$ cat src/rtl/multicycle_alu_pkg.sv
// Shared op encodings and FSM state type for the multicycle ALU.
package multicycle_alu_pkg;

  localparam logic [1:0] OP_ADD = 2'b00;
  localparam logic [1:0] OP_EQ  = 2'b01;
  localparam logic [1:0] OP_MUL = 2'b10;
  localparam logic [1:0] OP_LTU = 2'b11;

  typedef enum logic [1:0] {
    IDLE = 2'd0,
    CALC = 2'd1,
    DONE = 2'd2
  } state_t;

endpackage

$ cat src/rtl/multicycle_alu_adder.sv
// Plain nbits-wide modular adder used for the multiply accumulator.
module multicycle_alu_adder #(
  parameter int nbits = 32
) (
  input  logic [nbits-1:0] a,
  input  logic [nbits-1:0] b,
  output logic [nbits-1:0] sum
);

  assign sum = a + b;

endmodule

$ cat src/rtl/multicycle_alu.sv
// Multicycle ALU: single-cycle add/eq/ltu, shift-add multiply over nbits cycles.
// Define MULTICYCLE_ALU_EARLY_EXIT_EN to end multiply once the remaining multiplier is zero.
module multicycle_alu
  import multicycle_alu_pkg::*;
#(
  parameter int nbits = 32
) (
  input  logic             clk,
  input  logic             rst,
  input  logic             istream_val,
  output logic             istream_rdy,
  input  logic [1:0]       op,
  input  logic [nbits-1:0] in0,
  input  logic [nbits-1:0] in1,
  output logic             ostream_val,
  input  logic             ostream_rdy,
  output logic [nbits-1:0] out
);

  localparam int CW = $clog2(nbits);

  state_t           state, state_nx;
  logic [nbits-1:0] a_q, b_q, acc, out_q;
  logic [nbits-1:0] addend, acc_sum, b_shr;
  logic [CW-1:0]    count;
  logic             last_iter, calc_exit;

  assign istream_rdy = (state == IDLE);
  assign ostream_val = (state == DONE);
  assign out         = out_q;

  assign addend    = b_q[0] ? a_q : '0;
  assign b_shr     = b_q >> 1;
  assign last_iter = (count == CW'(nbits - 1));

  multicycle_alu_adder #(.nbits(nbits)) u_acc_add (
    .a   (acc),
    .b   (addend),
    .sum (acc_sum)
  );

`ifdef MULTICYCLE_ALU_EARLY_EXIT_EN
  assign calc_exit = last_iter || (b_shr == '0);
`else
  assign calc_exit = last_iter;
`endif

  always_comb begin
    state_nx = state;
    case (state)
      IDLE: if (istream_val) begin
        if (op == OP_MUL) begin
`ifdef MULTICYCLE_ALU_EARLY_EXIT_EN
          state_nx = (in1 == '0) ? DONE : CALC;
`else
          state_nx = CALC;
`endif
        end else begin
          state_nx = DONE;
        end
      end
      CALC: if (calc_exit) state_nx = DONE;
      DONE: if (ostream_rdy) state_nx = IDLE;
      default: state_nx = IDLE;
    endcase
  end

  always_ff @(posedge clk) begin
    if (rst) begin
      state <= IDLE;
      a_q   <= '0;
      b_q   <= '0;
      acc   <= '0;
      count <= '0;
      out_q <= '0;
    end else begin
      state <= state_nx;
      case (state)
        IDLE: if (istream_val) begin
          a_q   <= in0;
          b_q   <= in1;
          acc   <= '0;
          count <= '0;
          // Non-multiply results are formed on the accept edge, giving latency 1.
          case (op)
            OP_ADD:  out_q <= in0 + in1;
            OP_EQ:   out_q <= nbits'(in0 == in1);
            OP_LTU:  out_q <= nbits'(in0 < in1);
            default: out_q <= '0;
          endcase
        end
        CALC: begin
          acc   <= acc_sum;
          a_q   <= a_q << 1;
          b_q   <= b_shr;
          count <= count + CW'(1);
          if (calc_exit) out_q <= acc_sum;
        end
        default: ;
      endcase
    end
  end

endmodule
$ cat config.mk
export PLATFORM = asap7
export DESIGN_NAME = multicycle_alu
export DESIGN_NICKNAME = d
export VERILOG_FILES = /design/src/rtl/multicycle_alu_pkg.sv /design/src/rtl/multicycle_alu_adder.sv /design/src/rtl/multicycle_alu.sv
export SDC_FILE = /design/constraint.sdc
export NUM_CORES = 1
export LEC_CHECK = 0
export BUFFER_PORTS_ARGS = -buffer_cell BUFx2_ASAP7_75t_R
export CORE_MARGIN = 0.5
export CORE_UTILIZATION = 30
export CORNER = BC
export DETAILED_ROUTE_END_ITERATION = 8
export PLACE_DENSITY = 0.53
export SYNTH_ARGS = -nofsm -noshare
export SYNTH_HDL_FRONTEND = slang
export SYNTH_SLANG_ARGS = --single-unit
$ cat constraint.sdc
# times in ps, capacitances in fF
create_clock -name clk -period 380 [get_ports clk]
set_input_delay 19 -clock clk [delete_from_list [all_inputs] [get_ports clk]]
set_output_delay 19 -clock clk [all_outputs]
set_load 0.5 [all_outputs]
==> reports/summary.txt, run 1 <==
status: finished, final reports clean
Net Sw Frac: 32.32%
NetSw: 0.7210 mW
CTS buffer count: 17
GR Overflow Total: 0
kind of critical path: reg2reg
Port Buf Inserts: 103
number of setup violations in the final report: 0
CTS Sinks: 135
Synth area leaders: DFFHQNx1 (20%), XNOR2x2 (7.5%), AOI211x1 (6.3%)
drc violations: 0
area grow syn2layout: 8.742%
syn_area_per_cell: 0.1217 µm²
final worst setup slack: 48.70 ps
Seq pwr share: 30.9%
crit path launch type: register
worst slew pin tran: 257.6 ps
Combinational Power Share: 31.2%
IO Pins: 104
HP Class: in2reg
Final Critical Period: 331.3 ps
post-layout util: 33.04%
Initial DRT Pass Iterations: 4
Max FO, Critical Path: 44
full die area: 708.7 µm²
core box area: 648.3 µm²
Max-Cap Viols: 0
max incr delay on CP: 53 ps
height of the die: 26.62 µm
Power Density: 10420 nW/µm²
synth cell count leaders: INVx1 (145), BUFx2 (137), DFFHQNx1 (135), AO21x1 (103), OA211x2 (101)
clock power share: 37.9%
CP required: 426 ps
first-pass GRT wire length: 7718 µm
TNS Setup: 0 ps
max-slew violation count: 0
clk root buf: BUFx8
num rows: 94
Yosys reg bits: 135
GRT Total Usage: 8.599%
largest net degree at the start of global routing: 96
critical path cell sequence: BUFx6f, BUFx6f, OR5x1, AO33x2, OR2x2, OA211x2, AOI211x1, OAI21x1, OA211x2, AOI21x1
RSZ-0062 raised after global routing: no
NumNets Final: 1727
clk_skew: 6.234 ps
Int Power: 1.510 mW
synthesized area: 197.0 µm²
crit path DAT: 377 ps
Syn. warnings: 1
asr flop ratio synth: 0%
Post-DRT Antenna Nets: 0
Netlist cell types: 42
Detailed Route WL: 5154 µm
Setup Buffers After CTS: 0
DIE WIDTH: 26.62 µm
DR WL/cell: 2.706 µm
share of cells above drive strength 1: 46.97%
Synth top area share: 19.99%
Via density: 8.253
pre-CTS setup slack: 49.86 ps
VDD IR-drop max: 5.642 mV
H-tree depth: 4
worst-skew pair later-pin latency: 62 ps
initial core utilization: 30.38%
Detailed Route Iter0 Violations: 308
final period utilization: 87.18%
antenna cell count: 0
total power: 2.231 mW
Critical Path End Type: register
Design Area, Final: 214.2 µm²
Worst path slowest cell: DFFHQNx3
vias in the first global route: 13920
most frequent cell after synthesis: INVx1
Hold Buf Count CTS: 33
top_reg_cell synth: DFFHQNx1
CTS tree: built
Max Clock Freq: 3.018 GHz
final hold violation count: 0
Max Buffers Root-to-Sink: 2
Via Count: 15720
gpl congestion: 0.5801
register area share after synthesis: 19.99%
post-cts repair resize count: 0
CTS clk-pin slew, worst paths: 12 ps
Post-Synthesis Net Count: 1689
normalized max-slew margin: 19.51%
Pleak: 138.6 nW
Post-Synthesis Cells: 1618
DP HPWL: 3847 µm
area leader, netlist: DFFHQNx1
Post-Place Cell Area: 203.5 µm²
placed cells by master, fill, tap and decap left out, types with 4 or more instances in the layout:
cell / count
AOI221x1: 5
XNOR2x2: 92
AO33x2: 11
BUFx2: 136
AOI21x1: 43
OR2x2: 64
OR3x1: 54
BUFx16f: 16
AOI211x1: 71
OA21x2: 71
INVx1: 145
AO211x2: 7
OAI21x1: 12
AND3x1: 38
NAND2x1: 65
AO21x1: 102
OA22x2: 6
OR5x1: 24
XOR2x2: 44
BUFx6f: 8
OA211x2: 101
AOI22x1: 7
AO32x1: 17
XNOR2x1: 6
BUFx3: 23
OAI22x1: 5
OA31x2: 8
MAJx2: 72
AO31x2: 11
OR4x1: 43
AO221x1: 17
AND2x2: 91
NOR2x1: 57
DFFHQNx1: 134
NOR3x1: 4
AND4x1: 27
through the flow:
stage / instances / hold WS (ps)
floorplan: 1618 / 28.11
global placement: 1840 / 39.47
detailed placement: 1840 / 39.24
CTS: 1905 / 0.3852
global route: 1905 / 1.082
finish: 1905 / 2.436
power by group through the flow:
| stage | clock [mW] | sequential (mW) | combinational (mW) |
|---|---|---|---|
| floorplan | 0 | 0.660 | 0.612 |
| global placement | 0 | 0.703 | 0.682 |
| detailed placement | 0 | 0.703 | 0.684 |
| CTS | 0.849 | 0.689 | 0.694 |
| global route | 0.867 | 0.693 | 0.724 |
| finish | 0.846 | 0.689 | 0.696 |
worst paths after layout:
kind,slack [ps],depth (start not counted),start,to
worst max register to register,49,10,b_q[0],out[30]
worst max-delay path,49,10,b_q[0],out[30]
worst min-delay path,2,5,in1[4],b_q[4]
worst min register to register,40,1,b_q[17],b_q[17]
kinds of logic (layout without fill, tap and decap cells):
| logic type | after synthesis | after routing | share of synthesized area, % |
|---|---|---|---|
| AOI/OAI and AO/OA | 503 | 503 | 32.48 |
| xor gates and xnor gates | 142 | 142 | 11.61 |
| adders and majority gates | 73 | 73 | 4.900 |
| buffers and inverters | 292 | 343 | 8.853 |
| DFF | 135 | 135 | 19.99 |
| and+or+nand+nor | 473 | 473 | 22.17 |
critical path: cells and delay by family (launching register included):
kind	cells	cell delay [ps]
flip-flops	1	53
AO/OA/AOI/OAI	6	127
AND/OR/NAND/NOR	2	62
buffers and inverters	2	56
routing by layer:
metal	GRT usage, %	part of all wire [%]	up-vias	routed length (µm)
M1	-	-	5870	-
M2	21.27	42	8961	2183
M3	17.54	50	803	2555
M4	1.320	6.6	88	338
M5	1.458	1.5	0	76
M6	0	0	0	0
M7	0	0	-	0
area by class of cell:
cell class / instances / area [µm²]
repair buffers: 166 / 13.02
multi-input cells: 1191 / 140.2
clock buffers: 24 / 7.071
flip-flops and latches: 135 / 39.40
clock inverters: 8 / 1.239
inverters: 145 / 6.342
fillers: 3070 / 434.1
well taps: 236 / 6.882
sequential cells by signal, summed over array words and instances (netlist names):
name,count
a_q,32
b_q,32
acc,32
count,5
out,32
state,2
Note: power is estimated with default switching activity, not from simulation.
==> run 2, diff against run 1 <==
--- a/config.mk
+++ b/config.mk
@@ -6,6 +6,7 @@
 export NUM_CORES = 1
 export LEC_CHECK = 0
 export BUFFER_PORTS_ARGS = -buffer_cell BUFx2_ASAP7_75t_R
+export CORE_ASPECT_RATIO = 1.1
 export CORE_MARGIN = 0.5
 export CORE_UTILIZATION = 30
 export CORNER = BC
==> run 2 against run 1 <==
Sequential share of layout area barely moved. Largest cell class unchanged. Total power shrank 2.8%. First-iteration DRC count up 46%. Setup slack worse by 4.9 ps. Flip-flop and latch count did not move. Non-clock buffer count grew 12. Wire length up 0.50%. Via count is 1.4% lower. Highest routed layer unchanged. Critical path depth is the same.
==> reports/summary.txt, run 2 (same netlist as run 1, synthesis figures left out) <==
height of the die: 27.87 µm (+4.7%)
commonest cells after routing, fill and taps aside: INVx1 (145), BUFx2 (143), DFFHQNx1 (134), AO21x1 (102), OA211x2 (101)
GR Overflow Total: 0 (unchanged)
crit path launch type: register
area grow syn2layout: 8.854%
gpl congestion: 0.5707 (-1.6%)
Max FO, Critical Path: 17 (-61%)
dpl cells: 1807 (-1.8%)
most common cell after layout, fill and taps aside: INVx1
core box area: 651.0 µm² (+0.42%)
VDD IR-drop max: 5.174 mV (-8.3%)
antenna cell count: 0 (unchanged)
status: finished, final reports clean
final hold violation count: 0 (unchanged)
full die area: 708.8 µm² (about the same)
drc violations: 0 (unchanged)
share of cells above drive strength 1: 47.35% (+0.38 points)
number of setup violations in the final report: 0 (unchanged)
DR WL/cell: 2.757 µm (+1.9%)
NumNets Final: 1739 (+0.69%)
pre-CTS setup slack: 46.71 ps (-3.149 ps)
H-tree depth: 4 (unchanged)
CTS Sinks: 135 (unchanged)
DIE WIDTH: 25.43 µm (-4.5%)
Critical Path End Type: register
Detailed Route WL: 5180 µm (+0.50%)
total power: 2.169 mW (-2.8%)
normalized max-slew margin: 50.31% (+31 points)
vias in the first global route: 13880 (-0.35%)
first-pass GRT wire length: 7722 µm (about the same)
Final Non-Filler Cells: 1879 (-1.4%)
HP Class: in2reg
clk_skew: 9.602 ps (+3.367 ps)
CTS buffer count: 17 (unchanged)
Post-DRT Antenna Nets: 0 (unchanged)
Hold Buf Count CTS: 40 (+21%)
Power Density: 10120 nW/µm² (-2.9%)
kind of critical path: reg2reg
post-cts repair resize count: 0 (unchanged)
Design Area, Final: 214.4 µm² (+0.10%)
reg2reg setup slack: 44 ps (-5 ps)
Min Hold Slack: 1.888 ps (-0.5473 ps)
Via Count: 15500 (-1.4%)
CTS clk-pin slew, worst paths: 14 ps (+2 ps)
Post-Place Cell Area: 203.0 µm² (-0.22%)
GRT Total Usage: 8.675% (+0.077 points)
Initial DRT Pass Iterations: 4 (unchanged)
TNS Setup: 0 ps (unchanged)
Max-Cap Viols: 0 (unchanged)
Final Critical Period: 336.2 ps (+4.865 ps)
Pleak: 138.9 nW (+0.24%)
largest net degree at the start of global routing: 71 (-26%)
num rows: 99 (+5.3%)
RSZ-0062 raised after global routing: no
post-layout util: 32.93% (-0.10 points)
crit path DAT: 386 ps (+9 ps)
initial core utilization: 30.26% (-0.13 points)
worst slew pin tran: 159.0 ps (-98.57 ps)
CTS tree: built
final period utilization: 88.46% (+1.3 points)
Max Clock Freq: 2.975 GHz (-1.4%)
Max Buffers Root-to-Sink: 2 (unchanged)
DP HPWL: 3896 µm (+1.3%)
fill count: 2997 (-2.4%)
Detailed Route Iter0 Violations: 451 (+46%)
Via density: 8.250 (about the same)
worst-skew pair later-pin latency: 65 ps (+3 ps)
final worst setup slack: 43.84 ps (-4.865 ps)
Setup Buffers After CTS: 0 (unchanged)
CP required: 429 ps (+4 ps)
max-slew violation count: 0 (unchanged)
IO Pins: 104 (unchanged)
clk root buf: BUFx8
Port Buf Inserts: 103 (unchanged)
run 2: cell count changes in the layout (fill, tap and decap cells not counted):
cell          delta
BUFx6f           +4
CKINVDCx6p67     +2
INVx3            +1
INVx6            -2
BUFx2            +7
BUFx24           -1
BUFx3            +1
INVx5            +1
CKINVDCx5p33     +2
BUFx12           -3
run 2: final timing paths:
kind | start | to | cells past startpoint
max reg2reg | b_q[0] | out[30] | 10
max | b_q[0] | out[30] | 10
min | in0[31] | a_q[31] | 5
min reg2reg | b_q[11] | b_q[11] | 1
run 2: metal layers:
| metal | global-route usage (%) | up-vias | wire length (µm) |
|---|---|---|---|
| M6 | 0 | 0 | 0 |
| M2 | 20.70 | 8770 | 2166 |
| M3 | 18.13 | 744 | 2608 |
| M5 | 1.501 | 0 | 88 |
| M1 | - | 5898 | - |
| M4 | 1.623 | 89 | 315 |
| M7 | 0 | - | 0 |
run 2: worst max-delay path: stages (launching register included):
cell,delay [ps]
DFFHQNx3,71
BUFx3,33
AOI21x1,13
OR3x1,14
AND3x1,30
NOR3x1,20
AOI221x1,32
AOI211x1,32
OR4x1,32
OA211x2,29
AOI21x1,9
run 2: layout make-up:
| type | count | area (µm²) | area share [%] |
|---|---|---|---|
| Clock buffer | 20 | 5.934 | 2.768 |
| Multi-Input combinational cell | 1191 | 140.2 | 65.41 |
| Tap cell | 198 | 5.774 | 2.693 |
| Clock inverter | 12 | 2.522 | 1.176 |
| Inverter | 145 | 6.342 | 2.958 |
| Timing Repair Buffer | 178 | 14.20 | 6.624 |
| Sequential cell | 135 | 39.40 | 18.37 |
run 2: power breakdown:
group | total (mW) | internal [mW] | switching (mW) | leakage, nW
logic | 0.697 | 0.345 | 0.352 | 110
registers | 0.691 | 0.619 | 0.0720 | 22.0
clock network | 0.782 | 0.475 | 0.307 | 6.97
total | 2.17 | 1.44 | 0.731 | 139
==> run 3, diff against run 2 <==
--- a/config.mk
+++ b/config.mk
@@ -6,12 +6,14 @@
 export NUM_CORES = 1
 export LEC_CHECK = 0
 export BUFFER_PORTS_ARGS = -buffer_cell BUFx2_ASAP7_75t_R
+export CELL_PAD_IN_SITES_DETAIL_PLACEMENT = 0
+export CELL_PAD_IN_SITES_GLOBAL_PLACEMENT = 1
 export CORE_ASPECT_RATIO = 1.1
 export CORE_MARGIN = 0.5
 export CORE_UTILIZATION = 30
 export CORNER = BC
 export DETAILED_ROUTE_END_ITERATION = 8
-export PLACE_DENSITY = 0.53
+export PLACE_DENSITY = 0.63
 export SYNTH_ARGS = -nofsm -noshare
 export SYNTH_HDL_FRONTEND = slang
 export SYNTH_SLANG_ARGS = --single-unit
==> constraint.sdc (replaced) <==
# times in ps, capacitances in fF
create_clock -name clk -period 285 [get_ports clk]
set_input_delay 14.25 -clock clk [delete_from_list [all_inputs] [get_ports clk]]
set_output_delay 14.25 -clock clk [all_outputs]
set_load 0.5 [all_outputs]
==> run 3 against run 2 <==
The flow now finishes with violations (negative hold slack, negative setup slack). Register-to-register slack lost 64 ps. Sequential share of layout area decreased by 1.6 points. Count of clock-buffer cells in the layout rose by 6. Fmax rose by 10%. Wire length increased by 8.3%. Die area unchanged. Clock power increased by 46%. Clock skew down 4.7 ps. Non-clock buffer count grew 203. Final area grew 9.4%. Cell count is 11% higher. Combinational power grew 58%. Largest power group unchanged.
==> reports/summary.txt, run 3 (same netlist as run 1, synthesis figures left out) <==
status: finished with violations
failing checks: negative hold slack, negative setup slack
full die area: 708.8 µm² (unchanged)
TNS Setup: -373.5 ps (-373.5 ps)
hold depth: 3 (-2)
Max Clock Freq: 3.274 GHz (+10%)
gpl congestion: 0.6473 (+13%)
final period utilization: 107.2% (+19 points)
GRT Total Usage: 9.427% (+0.75 points)
H-tree depth: 4 (unchanged)
Max Buffers Root-to-Sink: 2 (unchanged)
Max FO, Critical Path: 8 (-9)
commonest cells after routing, fill and taps aside: BUFx3 (171), BUFx2 (170), INVx1 (144), DFFHQNx1 (134), OA211x2 (101)
first-pass GRT wire length: 8319 µm (+7.7%)
Post-Place Cell Area: 216.6 µm² (+6.7%)
HP Class: in2reg
crit path launch type: register
max-slew violation count: 0 (unchanged)
Via Count: 16540 (+6.7%)
DIE WIDTH: 25.43 µm (unchanged)
share of cells above drive strength 1: 54.09% (+6.7 points)
GR Overflow Total: 0 (unchanged)
Detailed Route WL: 5611 µm (+8.3%)
kind of critical path: reg2reg
largest net degree at the start of global routing: 96 (+35%)
CTS clk-pin slew, worst paths: 10 ps (-4 ps)
normalized max-slew margin: 18.96% (-31 points)
Design Area, Final: 234.4 µm² (+9.4%)
core box area: 651.0 µm² (unchanged)
CTS tree: built
Final Critical Period: 305.4 ps (-30.72 ps)
Max-Cap Viols: 0 (unchanged)
area of the multi-input gates: 140.9 µm² (+0.49%)
VDD IR-drop max: 6.384 mV (+23%)
final worst setup slack: -20.44 ps (-64.28 ps)
CTS buffer count: 17 (unchanged)
Initial DRT Pass Iterations: 4 (unchanged)
Worst Reg-to-Reg Cells: 10 (unchanged)
Via density: 7.944 (-3.7%)
DR WL/cell: 2.695 µm (-2.2%)
antenna cell count: 0 (unchanged)
height of the die: 27.87 µm (unchanged)
clk root buf: BUFx8
Port Buf Inserts: 103 (unchanged)
worst-skew pair later-pin latency: 62 ps (-3 ps)
drc violations: 0 (unchanged)
vias in the first global route: 15050 (+8.5%)
Critical Path End Type: register
area grow syn2layout: 19.03%
clk_skew: 4.920 ps (-4.681 ps)
CTS Sinks: 135 (unchanged)
number of setup violations in the final report: 38 (+38)
DP HPWL: 4240 µm (+8.8%)
Pleak: 168.3 nW (+21%)
NumNets Final: 1942 (+12%)
worst slew pin tran: 259.3 ps (+100.3 ps)
Min Hold Slack: -0.08069 ps (-1.969 ps)
CP required: 340 ps (-89 ps)
crit path DAT: 360 ps (-25 ps)
most common cell after layout, fill and taps aside: BUFx3
num rows: 99 (unchanged)
final hold violation count: 1 (+1)
Post-DRT Antenna Nets: 0 (unchanged)
Detailed Route Iter0 Violations: 349 (-23%)
IO Pins: 104 (unchanged)
RSZ-0062 raised after global routing: yes
initial core utilization: 30.26% (unchanged)
fill count: 3072 (+2.5%)
Reg area: 39.40 µm² (unchanged)
Power Density: 13330 nW/µm² (+32%)
-- run 3: cell count changes in the layout (fill, tap and decap cells not counted), sizes merged --
cell     delta
BUF       +209
CKINVDC     -6
-- run 3: path summary, 6_finish.rpt --
path                                 to  slack [ps]    start
worst min register to register  b_q[27]          40  b_q[27]
worst min-delay path            b_q[17]       -0.08      rst
worst max-delay path            out[25]         -20   b_q[0]
worst max register to register  out[25]         -20   b_q[0]
-- run 3: metal layers --
layer	up-vias	track usage (%)	wire length [µm]
M6	0	0	0
M3	831	19.94	2854
M1	6303	-	-
M5	2	1.825	108
M4	105	1.640	368
M7	-	0	0
M2	9299	22.13	2279
-- run 3: timing repair --
| item | in CTS | in global routing |
|---|---|---|
| endpoints found under the setup margin | 34 | 48 |
| setup buffers | 17 | 7 |
| resized for setup | 36 | 13 |
| cloned | 6 | 1 |
| pin swaps | 51 | 41 |
| hold buffers | 65 | 0 |
| hold endpoints to repair | 52 | 0 |
-- run 3: critical path: stages, from the launching register on --
cell and delay [ps]:
DFFHQNx3 55, BUFx6f 20, BUFx12f 14, OR5x1 34
AO33x2 35, OR2x2 20, OR5x1 28, OA211x2 30
XNOR2x1 17, AO32x1 24, OA21x2 17
-- run 3: power breakdown --
part	switching [mW]	leakage [nW]	total [mW]	internal [mW]
Sequential	0.0616	22.0	0.887	0.825
Combinational	0.543	138	1.10	0.555
Clock	0.382	7.84	1.14	0.758
Total	0.987	168	3.13	2.14
-- run 3: through the flow --
| step | setup slack (ps) | total power [mW] | utilization [%] | hold WS [ps] | instances |
|---|---|---|---|---|---|
| 6_report | -20.44 | 3.126 | 36.01 | -0.08069 | 2082 |
| 5_1_grt | -25.07 | 3.208 | 36.01 | 1.142 | 2082 |
| 4_1_cts | -16.46 | 3.130 | 35.84 | 0.1475 | 2074 |
| 3_5_place_dp | -23.45 | 1.933 | 33.27 | 39.28 | 1954 |
| 3_3_place_gp | -20.22 | 1.931 | 33.27 | 39.45 | 1954 |
| 2_1_floorplan | 2.113 | 1.697 | - | 23.36 | 1618 |
-- run 3: layout make-up --
class                           count  share of cell area (%)
Clock inverter                      6                  0.2363
Multi-Input combinational cell   1191                   60.11
Tap cell                          198                   2.463
Sequential cell                   135                   16.80
Inverter                          145                   2.711
Clock buffer                       26                   3.165
Timing Repair Buffer              381                   14.51
